### config.mk
export PLATFORM = ihp-sg13g2
export DESIGN_NAME = srm_controller
export DESIGN_NICKNAME = d
export VERILOG_FILES = /design/src/rtl/srm_ctrl_pkg.sv /design/src/rtl/srm_instr_decode.sv /design/src/rtl/srm_controller.sv
export SDC_FILE = /design/constraint.sdc
export NUM_CORES = 1
export LEC_CHECK = 0
export ABC_AREA = 1
export BUFFER_PORTS_ARGS = -buffer_cell sg13g2_buf_2
export CORE_MARGIN = 30
export CORE_UTILIZATION = 49
export CTS_BUF_LIST = sg13g2_buf_8 sg13g2_buf_16
export DETAILED_ROUTE_END_ITERATION = 12
export PLACE_DENSITY_LB_ADDON = 0.1
export SLEW_MARGIN = 20
export SYNTH_ARGS = -nofsm -noshare
export SYNTH_HDL_FRONTEND = slang
export SYNTH_HIERARCHICAL = 1
export SYNTH_SLANG_ARGS = --single-unit
### constraint.sdc
create_clock -name clk -period 2 [get_ports clk]
set_input_delay 0.6 -clock clk [delete_from_list [all_inputs] [get_ports clk]]
set_output_delay 0.6 -clock clk [all_outputs]
set_load 0.05 [all_outputs]
### src/rtl/srm_ctrl_pkg.sv
// Shared encodings for the SRM control FSM: opcodes, states, writeback selects, ALU/shift codes.
package srm_ctrl_pkg;
  localparam logic [2:0] OPC_LDR  = 3'b011;
  localparam logic [2:0] OPC_STR  = 3'b100;
  localparam logic [2:0] OPC_ALU  = 3'b101;
  localparam logic [2:0] OPC_MOV  = 3'b110;
  localparam logic [2:0] OPC_HALT = 3'b111;

  localparam logic [1:0] OP_MOVR = 2'b00;
  localparam logic [1:0] OP_MOVI = 2'b10;
  localparam logic [1:0] OP_ADD  = 2'b00;
  localparam logic [1:0] OP_CMP  = 2'b01;
  localparam logic [1:0] OP_AND  = 2'b10;
  localparam logic [1:0] OP_MEM  = 2'b00;

  localparam logic [3:0] VSEL_MDATA = 4'b1000;
  localparam logic [3:0] VSEL_IMM   = 4'b0100;
  localparam logic [3:0] VSEL_C     = 4'b0001;

  localparam logic [1:0] ALU_ADD  = 2'b00;
  localparam logic [1:0] ALU_SUB  = 2'b01;
  localparam logic [1:0] ALU_AND  = 2'b10;
  localparam logic [1:0] ALU_NOTB = 2'b11;

  localparam logic [1:0] SH_NONE = 2'b00;

  typedef enum logic [3:0] {
    S_IDLE, S_DECODE, S_GETA, S_GETB, S_EXEC, S_WRC, S_WRIMM,
    S_ADDR, S_LATCH, S_MOVB, S_MEM, S_WRM, S_HALT
  } state_t;

  typedef enum logic [3:0] {
    IC_ILLEGAL, IC_MOVI, IC_MOVR, IC_ADD, IC_CMP, IC_AND, IC_MVN, IC_LDR, IC_STR, IC_HALT
  } iclass_t;

  function automatic logic [15:0] sext8(input logic [7:0] v);
    return {{8{v[7]}}, v};
  endfunction

  function automatic logic [15:0] sext5(input logic [4:0] v);
    return {{11{v[4]}}, v};
  endfunction
endpackage

### src/rtl/srm_instr_decode.sv
// Combinational IR decode: field extraction, immediate sign extension, instruction class.
module srm_instr_decode
  import srm_ctrl_pkg::*;
(
  input  logic [15:0] i_ir,
  output iclass_t     o_class,
  output logic [2:0]  o_rn,
  output logic [2:0]  o_rd,
  output logic [2:0]  o_rm,
  output logic [1:0]  o_sh,
  output logic [15:0] o_sximm8,
  output logic [15:0] o_sximm5
);
  logic [2:0] w_opc;
  logic [1:0] w_op;

  assign w_opc    = i_ir[15:13];
  assign w_op     = i_ir[12:11];
  assign o_rn     = i_ir[10:8];
  assign o_rd     = i_ir[7:5];
  assign o_sh     = i_ir[4:3];
  assign o_rm     = i_ir[2:0];
  assign o_sximm8 = sext8(i_ir[7:0]);
  assign o_sximm5 = sext5(i_ir[4:0]);

  always_comb begin
    o_class = IC_ILLEGAL;
    case (w_opc)
      OPC_MOV: begin
        if (w_op == OP_MOVI)      o_class = IC_MOVI;
        else if (w_op == OP_MOVR) o_class = IC_MOVR;
      end
      OPC_ALU: begin
        case (w_op)
          OP_ADD:  o_class = IC_ADD;
          OP_CMP:  o_class = IC_CMP;
          OP_AND:  o_class = IC_AND;
          default: o_class = IC_MVN;
        endcase
      end
      OPC_LDR:  if (w_op == OP_MEM) o_class = IC_LDR;
      OPC_STR:  if (w_op == OP_MEM) o_class = IC_STR;
      OPC_HALT: o_class = IC_HALT;
      default:  ;
    endcase
  end
endmodule

### src/rtl/srm_controller.sv
// SRM multi-cycle control FSM. Define SRM_CTRL_MEM_TIMEOUT_EN to abort MEM after MEM_TIMEOUT
// cycles without mem_ack; otherwise MEM waits indefinitely.
module srm_controller
  import srm_ctrl_pkg::*;
#(
  parameter int MEM_TIMEOUT = 16
) (
  input  logic        clk,
  input  logic        reset_n,
  input  logic        in_valid,
  output logic        in_ready,
  input  logic [15:0] instr,
  output logic [3:0]  vsel,
  output logic [2:0]  readnum,
  output logic [2:0]  writenum,
  output logic        write,
  output logic        loada,
  output logic        loadb,
  output logic        asel,
  output logic        bsel,
  output logic [1:0]  shift,
  output logic [1:0]  ALUop,
  output logic        loadc,
  output logic        loads,
  output logic [15:0] sximm8,
  output logic [15:0] sximm5,
  output logic        load_addr,
  output logic        mem_rd,
  output logic        mem_wr,
  input  logic        mem_ack,
  output logic        halted,
  output logic        err
);
  state_t      r_state, w_next;
  logic [15:0] r_ir;
  logic        r_err, w_err_set, w_to_fire;
  iclass_t     w_class;
  logic [2:0]  w_rn, w_rd, w_rm;
  logic [1:0]  w_sh;

  srm_instr_decode u_dec (
    .i_ir     (r_ir),
    .o_class  (w_class),
    .o_rn     (w_rn),
    .o_rd     (w_rd),
    .o_rm     (w_rm),
    .o_sh     (w_sh),
    .o_sximm8 (sximm8),
    .o_sximm5 (sximm5)
  );

  always_ff @(posedge clk or negedge reset_n) begin
    if (!reset_n) begin
      r_state <= S_IDLE;
      r_ir    <= '0;
      r_err   <= 1'b0;
    end else begin
      r_state <= w_next;
      r_err   <= w_err_set;
      if (r_state == S_IDLE && in_valid) r_ir <= instr;
    end
  end

  assign err = r_err;

`ifdef SRM_CTRL_MEM_TIMEOUT_EN
  localparam int TO_W = $clog2(MEM_TIMEOUT + 1);
  logic [TO_W-1:0] r_to_cnt;

  // Counts MEM cycles already spent; cleared whenever the FSM is elsewhere.
  always_ff @(posedge clk or negedge reset_n) begin
    if (!reset_n)               r_to_cnt <= '0;
    else if (r_state != S_MEM)  r_to_cnt <= '0;
    else                        r_to_cnt <= r_to_cnt + TO_W'(1);
  end

  assign w_to_fire = (r_state == S_MEM) && !mem_ack && (r_to_cnt == TO_W'(MEM_TIMEOUT - 1));
`else
  logic w_unused_to;
  assign w_unused_to = (MEM_TIMEOUT > 0);
  assign w_to_fire   = 1'b0;
`endif

  always_comb begin
    w_next    = r_state;
    w_err_set = 1'b0;
    in_ready  = 1'b0;
    vsel      = VSEL_C;
    readnum   = 3'd0;
    writenum  = 3'd0;
    write     = 1'b0;
    loada     = 1'b0;
    loadb     = 1'b0;
    asel      = 1'b0;
    bsel      = 1'b0;
    shift     = SH_NONE;
    ALUop     = ALU_ADD;
    loadc     = 1'b0;
    loads     = 1'b0;
    load_addr = 1'b0;
    mem_rd    = 1'b0;
    mem_wr    = 1'b0;
    halted    = 1'b0;
    case (r_state)
      S_IDLE: begin
        in_ready = 1'b1;
        if (in_valid) w_next = S_DECODE;
      end
      S_DECODE: begin
        case (w_class)
          IC_MOVI:                        w_next = S_WRIMM;
          IC_MOVR, IC_MVN:                w_next = S_GETB;
          IC_ADD, IC_AND, IC_CMP,
          IC_LDR, IC_STR:                 w_next = S_GETA;
          IC_HALT:                        w_next = S_HALT;
          default: begin
            w_next    = S_IDLE;
            w_err_set = 1'b1;
          end
        endcase
      end
      S_GETA: begin
        readnum = w_rn;
        loada   = 1'b1;
        w_next  = (w_class == IC_LDR || w_class == IC_STR) ? S_ADDR : S_GETB;
      end
      S_GETB: begin
        // STR reuses GETB to fetch the data register into B.
        readnum = (w_class == IC_STR) ? w_rd : w_rm;
        loadb   = 1'b1;
        w_next  = (w_class == IC_STR) ? S_MOVB : S_EXEC;
      end
      S_EXEC: begin
        asel  = (w_class == IC_MOVR || w_class == IC_MVN);
        shift = w_sh;
        case (w_class)
          IC_AND:  ALUop = ALU_AND;
          IC_CMP:  ALUop = ALU_SUB;
          IC_MVN:  ALUop = ALU_NOTB;
          default: ALUop = ALU_ADD;
        endcase
        loadc  = (w_class != IC_CMP);
        loads  = (w_class == IC_CMP);
        w_next = (w_class == IC_CMP) ? S_IDLE : S_WRC;
      end
      S_WRC: begin
        vsel     = VSEL_C;
        writenum = w_rd;
        write    = 1'b1;
        w_next   = S_IDLE;
      end
      S_WRIMM: begin
        vsel     = VSEL_IMM;
        writenum = w_rn;
        write    = 1'b1;
        w_next   = S_IDLE;
      end
      S_ADDR: begin
        bsel   = 1'b1;
        loadc  = 1'b1;
        w_next = S_LATCH;
      end
      S_LATCH: begin
        load_addr = 1'b1;
        w_next    = (w_class == IC_LDR) ? S_MEM : S_GETB;
      end
      S_MOVB: begin
        asel   = 1'b1;
        loadc  = 1'b1;
        w_next = S_MEM;
      end
      S_MEM: begin
        mem_rd = (w_class == IC_LDR);
        mem_wr = (w_class == IC_STR);
        if (mem_ack) begin
          w_next = (w_class == IC_LDR) ? S_WRM : S_IDLE;
        end else if (w_to_fire) begin
          w_next    = S_IDLE;
          w_err_set = 1'b1;
        end
      end
      S_WRM: begin
        vsel     = VSEL_MDATA;
        writenum = w_rd;
        write    = 1'b1;
        w_next   = S_IDLE;
      end
      S_HALT: halted = 1'b1;
      default: w_next = S_IDLE;
    endcase
  end
endmodule

# --- Word-level counts from Yosys, hierarchy flattened ---
# Index checks and enable logic that the tools add are counted.
# W data, S select, Z words.
totals:
  regBits: 21
  in_bits: 20
  out_inout_bits: 59
  word_cells: 83
op_classes:
  bitwise: 1
  mux: 36
  n_eq_ne: 31
  n_reduce_logical: 12
op_table:
  columns: ["cell", "n"]
  rows:
  - ["$pmux W4 S10", 1]
  - ["$eq A4 B3 Y1 const B", 8]
  - ["$eq A4 B4 Y1 const B", 7]
  - ["$mux W4", 7]
  - ["$pmux W4 S5", 1]
  - ["$eq A4 B2 Y1 const B", 4]
  - ["$pmux W4 S4", 1]
  - ["$eq A3 B3 Y1 const B", 4]
  - ["$mux W1", 12]
  - ["$mux W3", 4]
  - ["$pmux W3 S2", 2]
  - ["$pmux W3 S3", 1]
  - ["$reduce_or A9 Y1", 1]
  - ["$eq A4 B1 Y1 const B", 2]
  - ["$pmux W4 S2", 1]
  - ["$mux W2", 3]
  - ["$pmux W2 S3", 1]
  - ["$reduce_or A2 Y1", 3]
  - ["$reduce_or A5 Y1", 1]
  - ["$logic_not A4 Y1", 1]
  - ["$ne A2 B2 Y1 const B", 2]
  - ["$ne A4 B3 Y1 const B", 1]
  - ["$pmux W1 S2", 2]
  - ["$eq A3 B2 Y1 const B", 1]
  - ["8 further kinds", 9]

# --- Depth between registers and ports, before layout ---
# Gate-level depths: netlist of the first run.
depth:
  depth_word: 8
  mapped_depth: 14

# --- Cells and area by module ---
# The synthesis of the first run kept the hierarchy.
modules_own_cells:
  columns: ["mod", "area_each_um2", "cells_each", "seq_area_each_um2", "instances"]
  rows:
  - ["srm_controller", 2311.5, 163, 1028.8, 1]
  - ["srm_instr_decode", 531.6, 67, 0.0, 1]

# --- Worst setup path before layout of the first run ---
# No wires, ideal clock.
synth_path:
  path_kind: "register to output"
  start: "reg r_state[2]"
  end: "out writenum[0]"
  required_ns: 1.400
  slack_ns: 0.109
  arrival_time_ns: 1.291
  path_stages_with_launch: 6
  n_path_buf: 0
  cell_sequence: "dfrbpq_1 > inv_1 > nand2_1 > nor2_1 > a21oi_1 > o21ai_1"
synth_between:
  elab_chain_len: 3
  word_cells_on_any_way: 5
  classes_between: "3 x eq/ne; 1 x mux; 1 x reduce/logical"
synth_rtl:
  columns: ["element", "line", "rtl"]
  rows:
  - ["start: declaration", "srm_controller.sv:34", "state_t r_state, w_next;"]
  - ["start signal: assignment", "srm_controller.sv:58", "r_state <= w_next;"]
  - ["$eq A4 B4 Y1 or $eq A4 B3 Y1 (tied branches)", "srm_controller.sv:104", "case (r_state)"]
  - ["$reduce_or A2 Y1 (no source line)", null, null]
  - ["$pmux W3 S2 *", "srm_controller.sv:104", null]
  - ["end: declaration", "srm_controller.sv:15", "output logic [2:0] writenum,"]
# Mark *: on every way between the ends. The rest lies on a longest branch, timed or not.

# --- Worst setup path in the final report of the first run ---
layout_path:
  start: "reg r_ir[11]"
  end: "out mem_rd"
layout_between:
  elab_chain_len: 6
  word_cells_on_any_way: 11
  classes_between: "3 x eq/ne; 7 x mux; 1 x reduce/logical"
layout_rtl:
  columns: ["element", "line", "rtl"]
  rows:
  - ["start: declaration", "srm_controller.sv:35", "logic [15:0] r_ir;"]
  - ["start signal: assignment", "srm_controller.sv:60", "if (r_state == S_IDLE && in_valid) r_ir <= instr;"]
  - ["$logic_not A2 Y1", "srm_instr_decode.sv:31, srm_instr_decode.sv:34, srm_instr_decode.sv:41", null]
  - ["$mux W2", "srm_instr_decode.sv:31", "else if (w_op == OP_MOVR) o_class = IC_MOVR;"]
  - ["$mux W4", "srm_instr_decode.sv:30", "if (w_op == OP_MOVI) o_class = IC_MOVI;"]
  - ["$pmux W4 S5 *", "srm_instr_decode.sv:28", "case (w_opc)"]
  - ["net w_class[1]", "srm_controller.sv:37", "iclass_t w_class;"]
  - ["$eq A4 B3 Y1 *", "srm_controller.sv:173", "mem_rd = (w_class == IC_LDR);"]
  - ["$mux W1 *", "srm_controller.sv:104", null]
  - ["end: declaration", "srm_controller.sv:28", "output logic mem_rd,"]
# Mark *: on every way through the listed nets, which the timed path passes. The rest lies on a longest branch.

==> results.py, run 1 <==
metrics = {
    "final_layout": {
        "final_common_cell": "buf_2",
        "nets": 300,
        "layout_common_cells": "buf_2, nand2_1, inv_1",
        "final_cells": 281,
        "nFillCells": 343,
        "drive_gt1_share_pct": 40.21,
        "syn_to_final_growth_pct": 21.70,
        "multi_input_area_um2": 1306,
        "num_antenna_cells": 0,
        "regArea_um2": 1031,
        "stdcell_area_um2": 3460,
    },
    "cts": {
        "cts_hold_buf": 0,
        "cts_tree": "done",
        "clk_pin_slew_ps": 30,
        "clockBufferDepth": 2,
        "htree_num_levels": 2,
        "clock-sinks": 21,
        "cts_root_buffer": "buf_8",
        "clk-insertion-delay-late_ps": 140,
        "cts_buffers": 5,
    },
    "route": {
        "dr.first_iter.drc_count": 43,
        "wirelength_um": 7199,
        "via_count": 1405,
        "drc": 0,
        "drtAntennaViolNets": 0,
        "first_pass_iters": 4,
        "metal4WireLength_um": 112,
        "drt-metal2-wl_um": 3919,
        "routed_via_density": 5.000,
        "wire_per_inst_um": 25.62,
        "metal3_length_um": 3167,
    },
    "synth": {
        "synth_top_area_share_pct": 36.18,
        "synth-seq-cells": 21,
        "synth_cell_types": 25,
        "syn_avg_cell_area_um2": 12.36,
        "netlist_instances": 230,
        "syn_area_um2": 2843,
        "synthTopCellsByArea": "dfrbpq_1, buf_1, nand2_1",
        "syn_nets": 250,
        "synth_top_cell_by_area": "dfrbpq_1",
        "yosysWarnings": 4,
        "seq_area_frac_synth_pct": 36.18,
    },
    "min_path": {
        "worstHoldPathCells": 1,
        "hold_class": "reg -> reg",
        "min_to": "r_ir[10]",
        "min_from": "r_ir[10]",
    },
    "sta": {
        "period_share_pct": 96.79,
        "final-max-slew-violation-count": 0,
        "finalSetupViolCount": 0,
        "clock_skew_ps": 2.320,
        "fin_tns_setup_ps": 0,
        "maxSlewHeadroom_pct": 89.51,
        "period_needed_ps": 1936,
        "drv_fanout": 0,
        "fmaxAchievable_ghz": 0.5166,
        "finalHoldViolCount": 0,
        "tightest_slew_ps": 263.1,
    },
    "die": {
        "tap_cells": 0,
        "core_um2": 5734,
        "die_h_um": 136.2,
        "die_x_um": 136.2,
        "initial_core_util_pct": 49.59,
        "die_area_um2": 18540,
        "ios": 79,
        "num_rows": 20,
    },
    "power": {
        "ir_worst_vdd_uv": 11640,
        "powerDensity_nw_per_um2": 871.3,
        "p_leak_nw": 159.3,
    },
    "setup_path": {
        "setup.worst_path.end_class": "output port",
        "r2r_start": "r_ir[11]",
        "worstSetupPathType": "reg -> out",
        "r2r-end": "r_state[1]",
        "cp.required_ps": 1400,
        "cp_max_fo": 5,
        "r2r.worst_path.cells": 14,
        "ff2ff_setup_slack_ps": 680,
        "start_kind": "register",
        "cp.arrival_ps": 1340,
    },
    "global_routing": {
        "antenna_found_initial": 0,
        "use_metal2_pct": 12.77,
        "use_metal4_pct": 0,
        "use_metal3_pct": 8.345,
        "grt_pass1_vias": 1425,
        "busiest_layer": "Metal2",
        "grt_usage_pct": 5.154,
        "grt_pass1_wl_um": 10040,
        "grt_max_degree": 9,
        "gr-total-overflow": 0,
    },
    "status": {
        "outcome": "finished clean",
    },
    "place": {
        "portBuffers": 77,
        "place_inst": 270,
        "dp_hpwl_um": 6244,
        "place_congestion": 0.5623,
        "place_area_um2": 3257,
    },
    "run": {
        "max_cap_viol_count": 0,
    },
}
-- worst max path at each step --
stage / startpoint / endpoint / slack [ps]
2_1_floorplan: r_state[2] / writenum[0] / 110
3_3_place_gp: r_ir[15] / readnum[0] / 160
3_5_place_dp: r_ir[14] / readnum[2] / 120
4_1_cts: r_ir[12] / readnum[2] / 10
5_1_grt: r_ir[11] / mem_rd / -20
6_report: r_ir[11] / mem_rd / 60
-- cell usage after synthesis --
cell type	count
o21ai_1	9
buf_8	1
inv_1	27
mux2_2	6
nand3b_1	2
xnor2_1	1
and3_1	1
nor2_2	3
nor2b_2	3
mux2_1	10
dfrbpq_1	21
nor2_1	21
nor3_1	3
nand2_1	42
nand2b_1	3
nor2b_1	5
buf_1	44
inv_2	5
nand2_2	4
nand3_1	7
a21oi_1	5
a21o_1	1
nand4_1	4
and2_1	1
tielo	1
-- critical path, cell delays in order, from the launching register on --
cell and delay, ps:
dfrbpq_1 210, nor2_2 90, buf_2 100, nand2_2 60
nand2_1 50, nor2b_2 40, nor2b_2 100, nand2_1 110
nor2_2 120, nand2_1 90, inv_1 70, buf_2 160
-- routing by layer --
layer	share of wire, %	vias to the layer above
Metal3	44	23
Metal4	1.6	0
Metal5	0	-
Metal2	54	594
Metal1	-	788
-- flip-flops by register name, indices dropped and copies added, names as in the netlist --
register / count
r_state: 4
err: 1
r_ir: 16
-- kinds of logic (layout without fill, tap and decap cells) --
logic type / after synthesis / after routing / synth area share (%)
AND/OR/NAND/NOR: 99 / 99 / 29.04
buffers and inverters: 77 / 128 / 18.51
flip-flops: 21 / 21 / 36.18
multiplexers: 16 / 16 / 10.59
AO/OA/AOI/OAI: 15 / 15 / 4.914
other: 1 / 1 / 0.2553
XOR/XNOR: 1 / 1 / 0.5105
-- repair_timing --
action                                  4_1_cts  5_1_grt
endpoints found under the setup margin        3        7
setup buffers                                 0        3
cloned                                        0        0
pin swaps                                     0        4
gates resized for setup                       2        9
-- final cells by class --
| type | instances | area share (%) |
|---|---|---|
| Inverter | 32 | 5.296 |
| Timing Repair Buffer | 88 | 23.07 |
| Sequential cell | 21 | 29.79 |
| Clock buffer | 5 | 3.408 |
| Multi-Input combinational cell | 131 | 37.76 |
| Clock inverter | 3 | 0.4719 |
| Tie cell | 1 | 0.2098 |
-- report_power, final --
part / total (W) / internal (W) / switching [W]
Clock: 0.000299 / 0.000189 / 0.000110
Sequential: 0.000982 / 0.000847 / 0.000135
Combinational: 0.00173 / 0.000560 / 0.00117
Total: 0.00301 / 0.00160 / 0.00142
-- stage by stage --
step	power (W)	hold WS (ps)	util, %	setup WS, ps
final	0.003015	337.8	60.35	64.21
after global routing	0.003168	354.9	60.35	-23.71
after CTS	0.002999	335.6	59.27	12.82
after detailed placement	0.002690	327.6	56.80	121.8
after global placement	0.002678	324.8	56.80	162.4
after floorplan	0.002362	297.0	-	108.6
Note: power is estimated with default switching activity, not from simulation.
==> run 2, diff against run 1 <==
--- a/config.mk
+++ b/config.mk
@@ -13,5 +13,5 @@
 export DETAILED_ROUTE_END_ITERATION = 12
 export PLACE_DENSITY_LB_ADDON = 0.1
-export SLEW_MARGIN = 20
+export SLEW_MARGIN = 25
 export SYNTH_ARGS = -nofsm -noshare
 export SYNTH_HDL_FRONTEND = slang
==> constraint.sdc (replaced) <==
create_clock -name clk -period 1.9 [get_ports clk]
set_input_delay 0.57 -clock clk [delete_from_list [all_inputs] [get_ports clk]]
set_output_delay 0.57 -clock clk [all_outputs]
set_load 0.005 [all_outputs]
==> run 2 against run 1 <==
Effect of this change:
- largest cell class unchanged
- via count up 5.1%
- cell area up 0.26%
- die area stayed put
- clock power grew 6.7%
- critical endpoint is now readnum[2]
- cell count up 0.71%
- largest power group unchanged
- worst setup slack better by 11 ps
==> results.py, run 2 (synthesis gave the netlist of run 1 again) <==
metrics = {
    "status": {
        "outcome": "finished clean",
    },
    "sta": {
        "tightest_slew_ps": 282.1,
        "final-max-slew-violation-count": 0,
        "period_needed_ps": 1825,
        "fin_tns_setup_ps": 0,
        "drv_fanout": 0,
        "maxSlewHeadroom_pct": 88.75,
        "finalHoldViolCount": 0,
        "finalSetupViolCount": 0,
        "period_share_pct": 96.06,
        "clock_skew_ps": 3.000,
        "fmaxAchievable_ghz": 0.5479,
    },
    "place": {
        "portBuffers": 77,
        "place_congestion": 0.5612,
        "place_inst": 272,
        "dp_hpwl_um": 6235,
        "place_area_um2": 3271,
    },
    "global_routing": {
        "grt_pass1_vias": 1420,
        "grt_usage_pct": 5.143,
        "grt_pass1_wl_um": 10040,
        "use_metal2_pct": 13.10,
        "gr-total-overflow": 0,
        "busiest_layer": "Metal2",
        "use_metal3_pct": 8.051,
        "antenna_found_initial": 0,
        "grt_max_degree": 9,
        "use_metal4_pct": 0,
    },
    "run": {
        "max_cap_viol_count": 0,
    },
    "cts": {
        "cts_hold_buf": 0,
        "clk_pin_slew_ps": 30,
        "cts_buffers": 5,
        "htree_num_levels": 2,
        "cts_tree": "done",
        "clk-insertion-delay-late_ps": 140,
        "clockBufferDepth": 2,
        "clock-sinks": 21,
        "cts_root_buffer": "buf_8",
    },
    "final_layout": {
        "final_core_util_pct": 60.51,
        "final_common_cell": "buf_2",
        "nFillCells": 330,
        "nets": 302,
        "final_cells": 283,
        "syn_to_final_growth_pct": 22.02,
        "stdcell_area_um2": 3469,
        "num_antenna_cells": 0,
        "drive_gt1_share_pct": 41.70,
        "largest_reg_flops": 16,
        "largest-register": "r_ir",
        "layout_common_cells": "buf_2, nand2_1, inv_1",
    },
    "die": {
        "initial_core_util_pct": 49.59,
        "die_x_um": 136.2,
        "die_h_um": 136.2,
        "ios": 79,
        "die_area_um2": 18540,
        "num_rows": 20,
        "tap_cells": 0,
        "core_um2": 5734,
    },
    "min_path": {
        "hold_class": "reg -> reg",
    },
    "setup_path": {
        "cp.required_ps": 1330,
        "worstSetupPathType": "reg -> out",
        "cp.arrival_ps": 1260,
        "start_kind": "register",
        "cp_max_fo": 5,
        "setup.worst_path.end_class": "output port",
    },
    "power": {
        "ir_worst_vdd_uv": 7220,
        "powerDensity_nw_per_um2": 715.7,
        "p_leak_nw": 162.5,
    },
    "route": {
        "routed_via_density": 5.216,
        "drtAntennaViolNets": 0,
        "wirelength_um": 7297,
        "wire_per_inst_um": 25.78,
        "via_count": 1476,
        "drc": 0,
        "dr.first_iter.drc_count": 88,
        "first_pass_iters": 4,
    },
}
-- run 2: cell count changes in the layout (fill, tap and decap cells not counted), sizes merged --
| cell | before | now |
|---|---|---|
| buf | 93 | 95 |
-- run 2: final cells by class --
type | count | area, um2 | area share, %
tie cells | 1 | 7.258 | 0.2092
clock inverters | 3 | 16.33 | 0.4707
flip-flops and latches | 21 | 1036 | 29.86
clock buffers | 5 | 117.9 | 3.400
inverters | 32 | 186.9 | 5.387
multi-input cells | 131 | 1310 | 37.76
repair buffers | 90 | 794.7 | 22.91
-- run 2: routing by layer --
metal	wire (um)	vias to the layer above
Metal4	147	0
Metal1	-	798
Metal5	0	-
Metal3	3175	27
Metal2	3975	651
-- run 2: final timing paths --
check	start	endpoint	slack [ps]	cells after the start
worst max-delay path	r_ir[12]	readnum[2]	70	10
worst min-delay path	r_ir[9]	r_ir[9]	340	1
worst max register to register	r_ir[13]	r_state[1]	600	12
worst min register to register	r_ir[9]	r_ir[9]	340	1
max in group asynchronous	reset_n	r_ir[7]	970	2
min in group asynchronous	reset_n	r_ir[3]	660	1
-- run 2: timing repair --
item,CTS,global route
endpoints found under the hold margin,0,0
pin swaps,0,6
endpoints found under the setup margin,4,6
setup buffers,0,3
gates resized for setup,3,12
-- run 2: worst max-delay path, stage by stage, from the launching register on --
cell and delay [ps]:
dfrbpq_2 200, nor2_2 100, nand4_1 150, o21ai_1 100
inv_2 80, nor2_2 80, nand2_2 70, nor2_2 120
nand2_1 70, nand3_1 50, buf_2 90
-- run 2: where the power goes --
group | switching [W] | internal (W)
combinational | 0.000562 | 0.000567
sequential | 0.000138 | 0.000897
clock | 0.000120 | 0.000199
-- run 2: metrics by stage --
stage	hold slack, ps	power (W)	setup WS [ps]
2_1_floorplan	297.0	0.001789	313.7
3_3_place_gp	326.4	0.002118	141.2
3_5_place_dp	328.9	0.002134	110.0
4_1_cts	336.6	0.002465	15.03
5_1_grt	346.9	0.002639	-2.451
6_report	335.3	0.002483	74.85
==> run 3, diff against run 2 <==
Settings changed: CAP_MARGIN from default to 25, CORE_UTILIZATION 49 to 48, SYNTH_HIERARCHICAL 1 to default.
==> run 3 against run 2 <==
Effect of this change:
- clock-buffer cell count is the same
- worst hold slack lost 15 ps
- sequential cell count is the same
- cell count shrank 2.5%
- largest cell class unchanged
==> results.py, run 3 <==
metrics = {
    "setup_path": {
        "setup.worst_path.end_class": "output port",
        "start_kind": "register",
        "cp_max_fo": 4,
        "worstSetupPathType": "reg -> out",
        "cpMostUsedCell": "nand2_1",
        "cp_num_buf_inv": 2,
        "crit_slowest_cell": "dfrbpq_1",
        "critical-path-top-delay-family": "simple AND/OR/NAND/NOR gates",
        "cp.required_ps": 1330,
        "cp.arrival_ps": 1060,
        "cp_slowest_stage_delay_ps": 210,
        "cp_cell_sequence": "inv_1, nand2_1, a21oi_1, nor3_1, nand2_1, o21ai_1, buf_2",
    },
    "sta": {
        "tightest_slew_ps": 292.1,
        "fmaxAchievable_ghz": 0.6127,
        "rsz0062_at_grt": "no",
        "final-max-slew-violation-count": 0,
        "maxSlewHeadroom_pct": 88.35,
        "whs_ps": 320.1,
        "finalSetupViolCount": 0,
        "clock_skew_ps": 1.443,
        "finalHoldViolCount": 0,
        "period_share_pct": 85.90,
        "period_needed_ps": 1632,
        "drv_fanout": 0,
        "fin_tns_setup_ps": 0,
    },
    "synth": {
        "synthMuxAreaShare_pct": 6.161,
        "synth_comb_area_leader": "simple AND/OR/NAND/NOR gates",
        "synthSimpleGateAreaFrac_pct": 32.36,
        "syn_nets": 238,
        "seq_area_frac_synth_pct": 38.39,
        "ys.flop_type": "dfrbpq_1",
        "synthTopCellsByArea": "dfrbpq_1, nand2_1, buf_1",
        "yosysWarnings": 1,
        "synth-compound-area-share_pct": 6.093,
        "synth.most_common_cell": "nand2_1",
        "synth_top_cell_by_area": "dfrbpq_1",
        "syn_avg_cell_area_um2": 12.29,
        "synth_cell_types": 27,
        "synth_common_cells": "nand2_1, buf_1, inv_1, nor2_1, dfrbpq_1",
        "synth-seq-cells": 21,
        "syn_area_um2": 2680,
        "netlist_instances": 218,
        "synth_xor_area_share_pct": 0.5416,
        "synth_top_area_share_pct": 38.39,
    },
    "power": {
        "power_switching_share_pct": 33.54,
        "pwr-share-seq_pct": 42.5,
        "p_switching_w": 0.0007964,
        "pwr-share-comb_pct": 44.3,
        "ir_worst_vdd_uv": 13840,
        "p_leak_nw": 144.8,
        "powerDensity_nw_per_um2": 717.9,
        "internal_power_w": 0.001578,
        "p_clk_share_pct": 13.2,
    },
    "die": {
        "die_h_um": 134.7,
        "die_area_um2": 18150,
        "tap_cells": 0,
        "ios": 79,
        "core_um2": 5343,
        "die_x_um": 134.7,
        "num_rows": 19,
        "initial_core_util_pct": 50.15,
    },
    "final_layout": {
        "largest_reg_flops": 16,
        "drive_gt1_share_pct": 34.78,
        "num_antenna_cells": 0,
        "syn_to_final_growth_pct": 23.43,
        "multi_input_area_um2": 1210,
        "layout_common_cells": "buf_2, nand2_1, inv_1",
        "nFillCells": 313,
        "largest-register": "r_ir",
        "regArea_um2": 1029,
        "nets": 295,
        "final_common_cell": "buf_2",
    },
    "route": {
        "drc": 0,
        "drtAntennaViolNets": 0,
        "wire_per_inst_um": 25.62,
        "dr.first_iter.drc_count": 43,
        "wirelength_um": 7072,
        "routed_via_density": 5.203,
        "metal3_length_um": 3357,
        "metal4WireLength_um": 81,
        "via_count": 1436,
        "drt-metal2-wl_um": 3633,
        "first_pass_iters": 4,
    },
    "cts": {
        "cts_resized": 0,
        "clk_pin_slew_ps": 30,
        "cts_hold_buf": 0,
        "clock-sinks": 21,
        "cts_buffers": 5,
        "htree_num_levels": 2,
        "post-cts-setup-buffers": 0,
        "cts_tree": "done",
        "cts_root_buffer": "buf_8",
        "clk-insertion-delay-late_ps": 140,
        "clockBufferDepth": 2,
    },
    "global_routing": {
        "use_metal2_pct": 12.38,
        "busiest_layer": "Metal2",
        "use_metal3_pct": 9.017,
        "grt_pass1_vias": 1457,
        "grt_max_degree": 9,
        "antenna_found_initial": 0,
        "grt_usage_pct": 5.261,
        "use_metal4_pct": 0,
        "grt_pass1_wl_um": 10130,
        "gr-total-overflow": 0,
    },
    "place": {
        "dp_hpwl_um": 6211,
        "portBuffers": 77,
        "place_congestion": 0.5586,
    },
    "run": {
        "max_cap_viol_count": 0,
    },
    "min_path": {
        "hold_class": "reg -> reg",
    },
    "status": {
        "outcome": "finished clean",
    },
}
[run 3: power by group through the flow]
stage | clock network, W | registers, W | logic, W
after floorplan | 0 | 0.000991 | 0.000678
after global placement | 0 | 0.00101 | 0.00106
after detailed placement | 0 | 0.00102 | 0.00107
after CTS | 0.000322 | 0.00101 | 0.00107
after global routing | 0.000340 | 0.00103 | 0.00118
final | 0.000314 | 0.00101 | 0.00105
[run 3: kinds of logic (layout without fill, tap and decap cells)]
group | Yosys count | after routing
AO/OA/AOI/OAI | 18 | 18
XOR/XNOR | 1 | 1
buffers and inverters | 64 | 122
flip-flops | 21 | 21
multiplexers | 9 | 9
other | 1 | 1
AND/OR/NAND/NOR | 104 | 104
[run 3: final timing paths]
check | startpoint | to | slack (ps) | cells after the start
hold / removal | r_ir[6] | r_ir[6] | 320 | 2
min in group asynchronous | reset_n | r_ir[8] | 680 | 1
hold reg to reg | r_ir[6] | r_ir[6] | 320 | 2
max in group asynchronous | reset_n | r_state[1] | 920 | 2
setup / recovery | r_ir[11] | asel | 270 | 7
setup reg to reg | r_ir[13] | r_state[0] | 810 | 10
[run 3: tightest hold or removal path: cells and delay by family (launching register included)]
kind	cells	cell delay [ps]
buf+inv	1	50
compound gates	1	60
flops	1	180
[run 3: routing by layer]
layer | vias to the layer above | part of all wire [%]
Metal5 | - | 0
Metal4 | 0 | 1.1
Metal3 | 16 | 47
Metal2 | 638 | 51
Metal1 | 782 | -
[run 3: metrics by stage]
stage / setup slack, ps / instance area (um2) / power [W] / instances / utilization (%)
floorplan: 609.5 / 2680 / 0.001669 / 218 / -
global placement: 401.1 / 3173 / 0.002071 / 268 / 59.39
detailed placement: 407.0 / 3173 / 0.002084 / 268 / 59.39
CTS: 238.2 / 3308 / 0.002406 / 276 / 61.90
global route: 116.7 / 3308 / 0.002550 / 276 / 61.90
finish: 267.9 / 3308 / 0.002375 / 276 / 61.90
[run 3: final cells by class]
cell class	count	share of cell area (%)
Multi-Input combinational cell	132	36.59
Sequential cell	21	31.10
Clock buffer	5	3.566
Clock inverter	3	0.4937
Timing Repair Buffer	85	22.87
Inverter	29	5.156
Tie cell	1	0.2194
